--- src/rtl/mux_pkg.sv ---
// Shared types and defaults for the registered 2:1 selector.
package mux_pkg;

    localparam int unsigned DEFAULT_WIDTH = 4;
    localparam int unsigned DEFAULT_CNT_W = 8;

    typedef enum logic {
        SEL_IN0 = 1'b0,
        SEL_IN1 = 1'b1
    } mux_sel_e;

endpackage

--- src/rtl/mux2_core.sv ---
// Pure combinational WIDTH-bit 2:1 selector.
module mux2_core
    import mux_pkg::*;
#(
    parameter int unsigned WIDTH = DEFAULT_WIDTH
) (
    input  logic             sel_i,
    input  logic [WIDTH-1:0] in0_i,
    input  logic [WIDTH-1:0] in1_i,
    output logic [WIDTH-1:0] y_o
);

    mux_sel_e sel;

    assign sel = mux_sel_e'(sel_i);
    // Ternary lets an unknown select show up as X on the output.
    assign y_o = (sel == SEL_IN1) ? in1_i : in0_i;

endmodule

--- src/rtl/mux2_sel_reg.sv ---
// 2:1 selector with combinational and registered outputs, plus select-change
// pulse and a saturating select-switch counter.
module mux2_sel_reg
    import mux_pkg::*;
#(
    parameter int unsigned WIDTH = DEFAULT_WIDTH,
    parameter int unsigned CNT_W = DEFAULT_CNT_W
) (
    input  logic             clk,
    input  logic             rst,
    input  logic             selectCase,
    input  logic [WIDTH-1:0] value0,
    input  logic [WIDTH-1:0] value1,
    output logic [WIDTH-1:0] out,
    output logic [WIDTH-1:0] out_q,
    output logic             out_vld,
    output logic             sel_changed,
    output logic [CNT_W-1:0] switch_cnt
);

    logic [WIDTH-1:0] mux_out;
    logic [WIDTH-1:0] data_d, data_q;
    logic             vld_d, vld_q;
    logic             sel_prev_d, sel_prev_q;
    logic             changed_d, changed_q;
    logic [CNT_W-1:0] cnt_d, cnt_q;

    mux2_core #(
        .WIDTH (WIDTH)
    ) u_core (
        .sel_i (selectCase),
        .in0_i (value0),
        .in1_i (value1),
        .y_o   (mux_out)
    );

    always_comb begin
        data_d     = mux_out;
        vld_d      = 1'b1;
        sel_prev_d = selectCase;
        changed_d  = (selectCase != sel_prev_q);
        cnt_d      = cnt_q;
        // Saturate at all-ones rather than wrapping.
        if (changed_d && (cnt_q != {CNT_W{1'b1}})) begin
            cnt_d = cnt_q + CNT_W'(1);
        end
    end

    always_ff @(posedge clk or posedge rst) begin
        if (rst) begin
            data_q     <= '0;
            vld_q      <= 1'b0;
            sel_prev_q <= 1'b0;
            changed_q  <= 1'b0;
            cnt_q      <= '0;
        end else begin
            data_q     <= data_d;
            vld_q      <= vld_d;
            sel_prev_q <= sel_prev_d;
            changed_q  <= changed_d;
            cnt_q      <= cnt_d;
        end
    end

    assign out         = mux_out;
    assign out_q       = data_q;
    assign out_vld     = vld_q;
    assign sel_changed = changed_q;
    assign switch_cnt  = cnt_q;

endmodule

--- config.mk ---
export PLATFORM = asap7
export DESIGN_NAME = mux2_sel_reg
export DESIGN_NICKNAME = d
export VERILOG_FILES = /design/src/rtl/mux_pkg.sv /design/src/rtl/mux2_core.sv /design/src/rtl/mux2_sel_reg.sv
export SDC_FILE = /design/constraint.sdc
export NUM_CORES = 1
export LEC_CHECK = 0
export ABC_AREA = 1
export CORE_ASPECT_RATIO = 0.9
export CORE_MARGIN = 2
export CORE_UTILIZATION = 42
export CORNER = TC
export DETAILED_ROUTE_END_ITERATION = 8
export DONT_BUFFER_PORTS = 1
export PLACE_DENSITY = 0.66
export SYNTH_ARGS = -nofsm -noshare
export SYNTH_HDL_FRONTEND = slang
export SYNTH_SLANG_ARGS = --single-unit
--- constraint.sdc ---
# times in ps, capacitances in fF
create_clock -name clk -period 610 [get_ports clk]
set_clock_uncertainty 5 [all_clocks]
set_input_delay 61 -clock clk [delete_from_list [all_inputs] [get_ports clk]]
set_output_delay 61 -clock clk [all_outputs]
set_load 2 [all_outputs]
==> results.md, run 1 <==
* P_sw at 0.0478 mW
* Remaining Overflow, GRT at 0
* FFs w/ async S/R, synth at 1.00
* Total track usage at 0.0296
* PD cells at 7190 nW/µm²
* Worst-path maximum fanout at 5
* Commonest cells post-synth: 18 x INVx1, 15 x DFFASRHQNx1, 14 x NAND2x1
* Area share of the largest cell type after synthesis at 0.458
* Drt first pass iters at 2
* Uppermost layer routed: M5
* Critical path endpoint category: flip-flop
* Vias per inst at 4.99
* Final Critical Period at 226 ps
* Die ar. at 89.1 µm²
* Status: finished clean
* Endpoints failing setup at 0
* Startpoint types: flip-flop
* Longest Clk Path Bufs at 2
* RSZ-0062 raised after global routing: no
* Min-delay worst type: in2reg
* Slowest cell on the critical path: DFFASRHQNx1
* Synth Register Bits at 15
* M3 routed WL at 93 µm
* Layout area overhead at 16.7%
* Final hold viol count at 0
* Flop pwr share at 0.409
* Cells after Synth at 88
* Worst R2R Start: switch_cnt[0]$_DFFE_PP0P_
* VDD IR-drop max at 0.00244 V
* Leakage at 8.10 nW
* Share of cells above drive strength 1 at 0.204
* Worst EP arrival at 249 ps
* CTS sink cnt at 15
* WP data required at 633 ps
* Setup TNS at 0 ps
* Post-synthesis sequential area ratio at 0.458
* H-Tree Depth at 1
* Routed WL per cell at 1.47 µm
* Clock root cell: BUFx2
* Comb pwr share at 0.440
* Worst path cell trace: NOR2x2 > NAND2x2 > NOR2x2 > NAND2x1 > OAI21x1 > INVx2
* Synth Cell Area at 12.4 µm²
* Detailed placement HPWL at 185 µm
* Top cell type by total area after synthesis: DFFASRHQNx1
* Pre-CTS setup slack at 384 ps
* Final worst slack at 384 ps
* Syn avg cell area at 0.141 µm²
* First-pass GRT wire length at 335 µm
* IO buf count at 0
* Largest net degree at the start of global routing at 16
* CP startpoint: switch_cnt[0]$_DFFE_PP0P_
* CTS tree: built
* Gpl congestion at 0.520
* IO Count at 29
* Std-Cell Rows at 18
* Switch share at 0.458
* CP peak stage delay at 82 ps
* WL M2 at 69 µm
* Top-count cell post-synth: INVx1
* Main area contributors after synthesis: DFFASRHQNx1 46%, NAND2x1 9.9%, INVx1 6.3%, NAND2x2 4.7%, OAI21x1 4.7%
* Die Width at 9.73 µm
* Core Area at 27.6 µm²
* N_diodes at 0
* Pint at 0.0564 mW
* Via count at 719
* Slew headroom at 0.613
* Clock-pin slew on the worst setup and hold paths at 28 ps
* Clock power share at 0.150
* Routed M4 length at 39 µm
* Fmax achieved at 4420 MHz
* DRT iter0 DRCs at 12
* Part of the cycle the worst path needs at 0.371
* DRC Markers at 0
* Final Max Slew Viols at 0
* YS warnings at 1
* Initial core utilization at 0.451
* Vias in the first global route at 684
* Final Net Count at 120
* Die height at 9.16 µm
* Max-cap viol count at 0
* Synth Flop Type: DFFASRHQNx1
* Drt total wl at 212 µm
* Post-synth cell types at 17
* CP Class: reg2reg
* Final ANT Viol Nets at 0
* Clock Latency Late Sink at 43 ps
* Least-Margin Pin Slew at 124 ps
* CTS buffer count at 3
* Hold_sp: selectCase
* CP most frequent cell: NOR2x2
==> final timing paths <==
path	endpoint	slack [ps]	cells past startpoint
max	switch_cnt[4]$_DFFE_PP0P_	384	6
min	sel_prev_q$_DFF_PP0_	11	1
max reg2reg	switch_cnt[4]$_DFFE_PP0P_	384	6
min reg2reg	switch_cnt[7]$_DFFE_PP0P_	61	1
max in group asynchronous	out_q[3]$_DFF_PP0_	554	1
min in group asynchronous	out_q[2]$_DFF_PP0_	21	1
==> sequential cells by signal, summed over array words and instances, names as in the netlist <==
| name | count |
|---|---|
| out_q | 4 |
| out_vld | 1 |
| sel_changed | 1 |
| sel_prev_q | 1 |
| switch_cnt | 8 |
==> metrics by stage <==
step	total power, mW	instances	hold slack, ps	area (µm²)	utilization
2_1_floorplan	0.0857	103	45.6	13.1	-
3_3_place_gp	0.0898	139	46.0	14.1	0.513
3_5_place_dp	0.0904	139	46.2	14.1	0.513
4_1_cts	0.106	144	10.6	14.5	0.526
5_1_grt	0.109	144	8.79	14.5	0.526
6_report	0.104	144	10.8	14.5	0.526
==> kinds of logic after synthesis <==
logic type,share of synthesized area
and+or+nand+nor,0.305
buffers and inverters,0.0775
DFF,0.458
AOI/OAI and AO/OA,0.103
xor gates and xnor gates,0.0528
other,0.00352
==> layout by cell type, fill, tap and decap left out <==
cell type / count
INVx1: 18
TIEHIx1: 16
DFFASRHQNx1: 15
NAND2x1: 14
NOR2x1: 6
AND2x2: 6
OAI21x1: 5
BUFx2: 5
NAND2x2: 4
AO21x1: 4
XOR2x2: 3
NAND3x1: 3
AOI21x1: 3
NOR2x2: 2
INVx6: 1
XOR2x1: 1
INVx2: 1
NOR3x1: 1
==> power groups by stage <==
stage	Clock [mW]	Sequential, mW	Combinational [mW]
2_1_floorplan	0	0.0427	0.0430
3_3_place_gp	0	0.0435	0.0464
3_5_place_dp	0	0.0436	0.0468
4_1_cts	0.0160	0.0427	0.0470
5_1_grt	0.0168	0.0433	0.0489
6_report	0.0157	0.0426	0.0459
==> area by class of cell <==
| class | instances | area, µm² |
|---|---|---|
| fill | 155 | 13.1 |
| inverter | 20 | 0.962 |
| tap | 36 | 1.05 |
| multi-input combinational | 52 | 5.73 |
| tie | 16 | 0.700 |
| sequential | 15 | 5.69 |
| timing repair buffer | 1 | 0.0729 |
| clock buffer | 4 | 0.292 |
==> repair_timing <==
action                                 in CTS  in global routing
setup buffers                               0                  0
hold buffers                                1                  0
endpoints found under the hold margin       1                  0
gates resized for setup                     0                  0
==> layer usage <==
| layer | vias to the layer above | GRT usage |
|---|---|---|
| M1 | 280 | - |
| M6 | 0 | 0 |
| M5 | 0 | 0.0139 |
| M7 | - | 0 |
| M4 | 11 | 0.0314 |
| M3 | 46 | 0.0504 |
| M2 | 382 | 0.0518 |
==> worst max-delay path, delay by kind of cell (launching register included) <==
kind            cells  cell delay (ps)
flops               1               82
compound gates      1               15
simple gates        4              100
buf+inv             1                8
No activity file was read; power rests on OpenSTA's default activity.
==> run 2, diff against run 1 <==
--- a/config.mk
+++ b/config.mk
@@ -5,7 +5,7 @@
 export SDC_FILE = /design/constraint.sdc
 export NUM_CORES = 1
 export LEC_CHECK = 0
-export ABC_AREA = 1
+export ABC_AREA = 0
 export CORE_ASPECT_RATIO = 0.9
 export CORE_MARGIN = 2
 export CORE_UTILIZATION = 42
==> constraint.sdc (replaced) <==
# times in ps, capacitances in fF
create_clock -name clk -period 210 [get_ports clk]
set_clock_uncertainty 5 [all_clocks]
set_input_delay 21 -clock clk [delete_from_list [all_inputs] [get_ports clk]]
set_output_delay 21 -clock clk [all_outputs]
set_load 2 [all_outputs]
==> run 2 against run 1 <==
Net effect: cell count shrank 2.1%; core utilization grew 11 points; synthesized cell count shrank 25%; combinational power grew to 3.5 times the previous value; first-iteration DRC count shrank 42%; die area shrank 11%; cell area shrank 2.8%.
==> results.md, run 2 <==
* Min Hold Slack at 13.2 ps (+2.37 ps)
* # fillers at 126 (-19%)
* Status: finished clean
* Endpoints failing setup at 0 (unchanged)
* Main area contributors after synthesis: DFFASRHQNx1 56%, INVx1 7.3%, AO21x1 4.3%, OA21x2 4.0%, AND2x2 3.4%
* Longest Clk Path Bufs at 2 (unchanged)
* WP data required at 231 ps (-402 ps)
* Die height at 8.67 µm (-5.3%)
* Dpl cell area at 12.6 µm² (-11%)
* Clock-pin slew on the worst setup and hold paths at 28 ps (about the same)
* Vias in the first global route at 736 (+7.6%)
* Post-synthesis sequential area ratio at 0.559 (+0.101)
* Remaining Overflow, GRT at 0 (unchanged)
* Final Max Slew Viols at 0 (unchanged)
* Final ANT Viol Nets at 0 (unchanged)
* Final std cell area, no fill at 14.1 µm² (-2.8%)
* Fin util at 0.636 (+0.110)
* Via count at 709 (-1.4%)
* Slew headroom at 0.793 (+0.180)
* Top cell type by total area after synthesis: DFFASRHQNx1
* Clock Latency Late Sink at 43 ps (about the same)
* Leakage at 8.86 nW (+9.4%)
* Worst EP arrival at 225 ps (-24 ps)
* Tot Pwr at 0.353 mW (+240%)
* Least-Margin Pin Slew at 66.3 ps (-57.5 ps)
* Gpl congestion at 0.489 (-6.0%)
* Area share of the largest cell type after synthesis at 0.559 (+0.101)
* Drt first pass iters at 3 (+1)
* Critical path endpoint category: flip-flop
* Final Critical Period at 204 ps (-22.7 ps)
* IO buf count at 0 (unchanged)
* CTS buffer count at 3 (unchanged)
* Synth Cell Area at 10.2 µm² (-18%)
* RSZ-0062 raised after global routing: no
* Std-Cell Rows at 16 (-2)
* Syn avg cell area at 0.154 µm² (+9.2%)
* Most frequent cells in the layout: 17 x INVx1, 17 x BUFx2, 16 x TIEHIx1
* Worst-path maximum fanout at 3 (-2)
* Vias per inst at 5.03 (+0.71%)
* DP Cell Count at 122 (-12%)
* Die ar. at 79.7 µm² (-11%)
* Final worst slack at 6.31 ps (-377 ps)
* DRC Markers at 0 (unchanged)
* CTS tree: built
* Die Width at 9.19 µm (-5.6%)
* Clock root cell: BUFx2
* Fin cells at 141 (-2.1%)
* Share of cells above drive strength 1 at 0.376 (+0.172)
* Cells after Synth at 66 (-25%)
* Max-cap viol count at 0 (unchanged)
* Synth Register Bits at 15 (unchanged)
* Synth Flop Type: DFFASRHQNx1
* Initial core utilization at 0.459 (+0.00842)
* Largest register FFs at 8 (unchanged)
* Drt total wl at 218 µm (+2.8%)
* Startpoint types: flip-flop
* Final Net Count at 121 (+0.83%)
* Layout area overhead at 38.4%
* PD cells at 25,000 nW/µm² (+250%)
* IO Count at 29 (unchanged)
* YS warnings at 1 (unchanged)
* First-pass GRT wire length at 347 µm (+3.6%)
* Commonest cells post-synth: 17 x INVx1, 15 x DFFASRHQNx1, 5 x AO21x1
* Detailed placement HPWL at 170 µm (-8.3%)
* Min-delay worst type: in2async
* Final hold viol count at 0 (unchanged)
* H-Tree Depth at 1 (unchanged)
* Routed WL per cell at 1.55 µm (+5.0%)
* Core Area at 22.2 µm² (-20%)
* Largest net degree at the start of global routing at 16 (unchanged)
* Setup TNS at 0 ps (unchanged)
* CP Class: reg2reg
* Pre-CTS setup slack at 7.44 ps (-377 ps)
* Top-count cell post-synth: INVx1
* N_diodes at 0 (unchanged)
* FFs w/ async S/R, synth at 1.00 (unchanged)
* DRT iter0 DRCs at 7 (-5)
* CTS sink cnt at 15 (unchanged)
* Post-synth cell types at 21 (+4)
* Total track usage at 0.0347 (+0.00516)
* Part of the cycle the worst path needs at 0.970 (+0.599)
* VDD IR-drop max at 0.0116 V (+380%)
* Fmax achieved at 4910 MHz (+11%)
==> run 2: per-layer routing <==
metal,global-route usage,wire length (µm),up-vias
M1,-,-,271
M2,0.0583,65,368
M3,0.0658,104,46
M4,0.0199,23,24
M5,0.0281,24,0
M6,0,0,0
M7,0,0,-
==> run 2: worst paths after layout <==
check                                            endpoint  slack [ps]  cells past startpoint                 startpoint
worst max-delay path            switch_cnt[6]$_DFFE_PP0P_           6                      4  switch_cnt[1]$_DFFE_PP0P_
max in group asynchronous       switch_cnt[5]$_DFFE_PP0P_         162                      4                        rst
worst min register to register  switch_cnt[2]$_DFFE_PP0P_          62                      1  switch_cnt[2]$_DFFE_PP0P_
worst min-delay path            switch_cnt[7]$_DFFE_PP0P_          13                      4                        rst
worst max register to register  switch_cnt[6]$_DFFE_PP0P_           6                      4  switch_cnt[1]$_DFFE_PP0P_
min in group clk                     sel_prev_q$_DFF_PP0_          13                      3                 selectCase
==> run 2: cell families after synthesis <==
kind of cell / Yosys count / synth area share
AO/OA/AOI/OAI: 13 / 0.132
XOR/XNOR: 3 / 0.0501
buffers and inverters: 19 / 0.0917
flip-flops: 15 / 0.559
other: 1 / 0.00430
AND/OR/NAND/NOR: 15 / 0.163
==> run 2: timing repair <==
action	CTS	global route
setup buffers	0	1
setup endpoints to repair	0	1
hold buffers	14	0
gates resized for setup	0	0
endpoints found under the hold margin	21	0
==> run 2: cell type report <==
class / count / area, µm² / share of cell area
tie: 16 / 0.700 / 0.0497
inverter: 18 / 0.846 / 0.0600
tap: 32 / 0.933 / 0.0663
clock buffer: 4 / 0.423 / 0.0300
multi-input combinational: 31 / 3.51 / 0.249
timing repair buffer: 25 / 1.98 / 0.141
sequential: 15 / 5.69 / 0.404
==> run 2: power breakdown <==
part / switching (mW) / leakage [nW] / internal, mW
combinational: 0.0846 / 5.58 / 0.0770
clock: 0.0266 / 0.512 / 0.0346
sequential: 0.0204 / 2.77 / 0.110
==> run 2: worst max-delay path, stage by stage (launching register included) <==
cell,delay (ps)
DFFASRHQNx1,74
BUFx3,29
NOR2x1,13
AND5x1,43
OA21x2,22
==> run 3, diff against run 2 <==
--- a/config.mk
+++ b/config.mk
@@ -12,7 +12,7 @@
 export CORNER = TC
 export DETAILED_ROUTE_END_ITERATION = 8
 export DONT_BUFFER_PORTS = 1
-export PLACE_DENSITY = 0.66
+export PLACE_DENSITY = 0.68
 export SYNTH_ARGS = -nofsm -noshare
 export SYNTH_HDL_FRONTEND = slang
 export SYNTH_SLANG_ARGS = --single-unit
==> constraint.sdc (replaced) <==
# times in ps, capacitances in fF
create_clock -name clk -period 180 [get_ports clk]
set_clock_uncertainty 5 [all_clocks]
set_input_delay 18 -clock clk [delete_from_list [all_inputs] [get_ports clk]]
set_output_delay 18 -clock clk [all_outputs]
set_load 2 [all_outputs]
==> run 3 against run 2 <==
Net effect: the run now ends with negative setup slack unresolved; largest power group unchanged; die area is the same; critical endpoint unchanged; critical path depth is the same; sequential share of layout area shrank 4.2 points; first-iteration DRC count grew to 3.9 times the previous value.
==> results.md, run 3 (synthesis gave the netlist of run 2 again) <==
* Drt total wl at 246 µm (+13%)
* Slew headroom at 0.797 (+0.00439)
* Tot Pwr at 0.476 mW (+35%)
* Final Net Count at 132 (+9.1%)
* Status: complete, but fails checks
* Largest net degree at the start of global routing at 16 (unchanged)
* Detailed placement HPWL at 187 µm (+10%)
* Clock root cell: BUFx2
* Worst EP arrival at 230 ps (+5 ps)
* Min-delay worst type: in2reg
* Layout area overhead at 54.4%
* R2R Setup Slk at -24 ps (-30 ps)
* Routed M4 length at 29 µm (+26%)
* Std-Cell Rows at 16 (unchanged)
* Worst R2R Start: switch_cnt[1]$_DFFE_PP0P_
* DRT iter0 DRCs at 27 (+20)
* Final Max Slew Viols at 0 (unchanged)
* WL M2 at 79 µm (+22%)
* Routed WL per cell at 1.62 µm (+4.7%)
* R2r endpoint: switch_cnt[6]$_DFFE_PP0P_
* Least-Margin Pin Slew at 64.9 ps (-1.41 ps)
* Reg2reg path depth at 4 (unchanged)
* Vias in the first global route at 785 (+6.7%)
* Part of the cycle the worst path needs at 1.13 (+0.164)
* Gpl congestion at 0.510 (+4.3%)
* Largest register FFs at 8 (unchanged)
* Critical path endpoint category: flip-flop
* Clock Latency Late Sink at 43 ps (about the same)
* Longest Clk Path Bufs at 2 (unchanged)
* WP data required at 206 ps (-25 ps)
* Hold_sp: selectCase
* Hold worst-path end: sel_changed$_DFF_PP0_
* CP Class: reg2reg
* IO buf count at 0 (unchanged)
* Most frequent cells in the layout: 17 x BUFx2, 17 x BUFx3, 16 x TIEHIx1
* M3 routed WL at 115 µm (+11%)
* Via count at 783 (+10%)
* CTS tree: built
* Clock-pin slew on the worst setup and hold paths at 28 ps (about the same)
* Hold Path Cell Cnt at 3
* Dpl cell area at 13.4 µm² (+6.7%)
* Worst-path maximum fanout at 3 (unchanged)
* Leakage at 11.4 nW (+29%)
* DRC Markers at 0 (unchanged)
* Share of cells above drive strength 1 at 0.500 (+0.124)
* VDD IR-drop max at 0.0102 V (-12%)
* Final std cell area, no fill at 15.7 µm² (+12%)
* Remaining Overflow, GRT at 0 (unchanged)
* Final ANT Viol Nets at 0 (unchanged)
* RSZ-0062 raised after global routing: yes
* Initial core utilization at 0.459 (unchanged)
* Vias per inst at 5.15 (+2.4%)
* Endpoints failing setup at 12 (+12)
* Die ar. at 79.7 µm² (unchanged)
* Failing checks: negative setup slack
* CTS sink cnt at 15 (unchanged)
* Setup TNS at -182 ps (-182 ps)
* N_diodes at 0 (unchanged)
* Total track usage at 0.0392 (+0.00449)
* Final hold viol count at 0 (unchanged)
* IO Count at 29 (unchanged)
* Pre-CTS setup slack at -22.8 ps (-30.2 ps)
* Die Width at 9.19 µm (unchanged)
* CTS buffer count at 3 (unchanged)
* Final Critical Period at 204 ps (+0.405 ps)
* Drt first pass iters at 3 (unchanged)
* Startpoint types: flip-flop
* H-Tree Depth at 1 (unchanged)
* Core Area at 22.2 µm² (unchanged)
* Fmax achieved at 4900 MHz (-0.20%)
* PD cells at 30,300 nW/µm² (+21%)
* First-pass GRT wire length at 394 µm (+14%)
* Final worst slack at -24.1 ps (-30.4 ps)
* Die height at 8.67 µm (unchanged)
* Max-cap viol count at 0 (unchanged)
==> run 3: cell types whose count changed in the layout (fill, tap and decap cells not counted) <==
cell    previous run  this run
BUFx6f             0         5
AND5x2             1         2
INVx2              0         2
NOR2x2             0         1
AND5x1             1         0
BUFx3             11        17
INVx3              0         4
INVx1             17        11
NOR2x1             2         1
==> run 3: metrics by stage <==
| step | hold WS [ps] | util | cells |
|---|---|---|---|
| after global placement | 3.02 | 0.605 | 129 |
| final | 2.79 | 0.709 | 152 |
| after global routing | 0.809 | 0.709 | 152 |
| after CTS | 1.21 | 0.695 | 150 |
| after floorplan | 2.62 | - | 81 |
| after detailed placement | 3.05 | 0.605 | 129 |
==> run 3: critical path, stage by stage, from the launching register on <==
cell and delay, ps:
DFFASRHQNx1 77, BUFx3 34, NOR2x2 14, AND5x2 40, OA21x2 21
==> run 3: how the worst max path moves through the flow <==
stage	cells past startpoint	slack, ps	endpoint	startpoint
after floorplan	3	-22	switch_cnt[5]$_DFFE_PP0P_	switch_cnt[5]$_DFFE_PP0P_
after global placement	4	-20	switch_cnt[6]$_DFFE_PP0P_	switch_cnt[0]$_DFFE_PP0P_
after detailed placement	4	-23	switch_cnt[6]$_DFFE_PP0P_	switch_cnt[0]$_DFFE_PP0P_
after CTS	3	-21	switch_cnt[2]	switch_cnt[2]$_DFFE_PP0P_
after global routing	3	-29	switch_cnt[2]	switch_cnt[2]$_DFFE_PP0P_
final	4	-24	switch_cnt[6]$_DFFE_PP0P_	switch_cnt[1]$_DFFE_PP0P_
==> run 3: layer usage <==
layer  track usage  vias to the layer above  part of all wire
M2          0.0696                      413              0.32
M5          0.0251                        0             0.085
M4          0.0218                       23              0.12
M1               -                      294                 -
M7               0                        -                 0
M3          0.0765                       53              0.47
M6               0                        0                 0
==> run 3: what timing repair did <==
action | in CTS | in global routing
setup buffers | 3 | 2
cloned | 0 | 0
gates resized for setup | 9 | 6
hold buffers | 14 | 0
endpoints found under the hold margin | 20 | 0
pin swaps | 6 | 1
setup endpoints to repair | 14 | 15
==> run 3: area by class of cell <==
class	instances	area [µm²]
clock buffer	4	0.423
fill	109	6.44
inverter	18	0.991
multi-input combinational	31	3.75
sequential	15	5.69
tap	32	0.933
tie	16	0.700
timing repair buffer	36	3.24
==> run 3: report_power, final <==
part | internal (mW) | total, mW | switching, mW
combinational | 0.128 | 0.252 | 0.124
sequential | 0.128 | 0.151 | 0.0233
clock | 0.0403 | 0.0730 | 0.0327
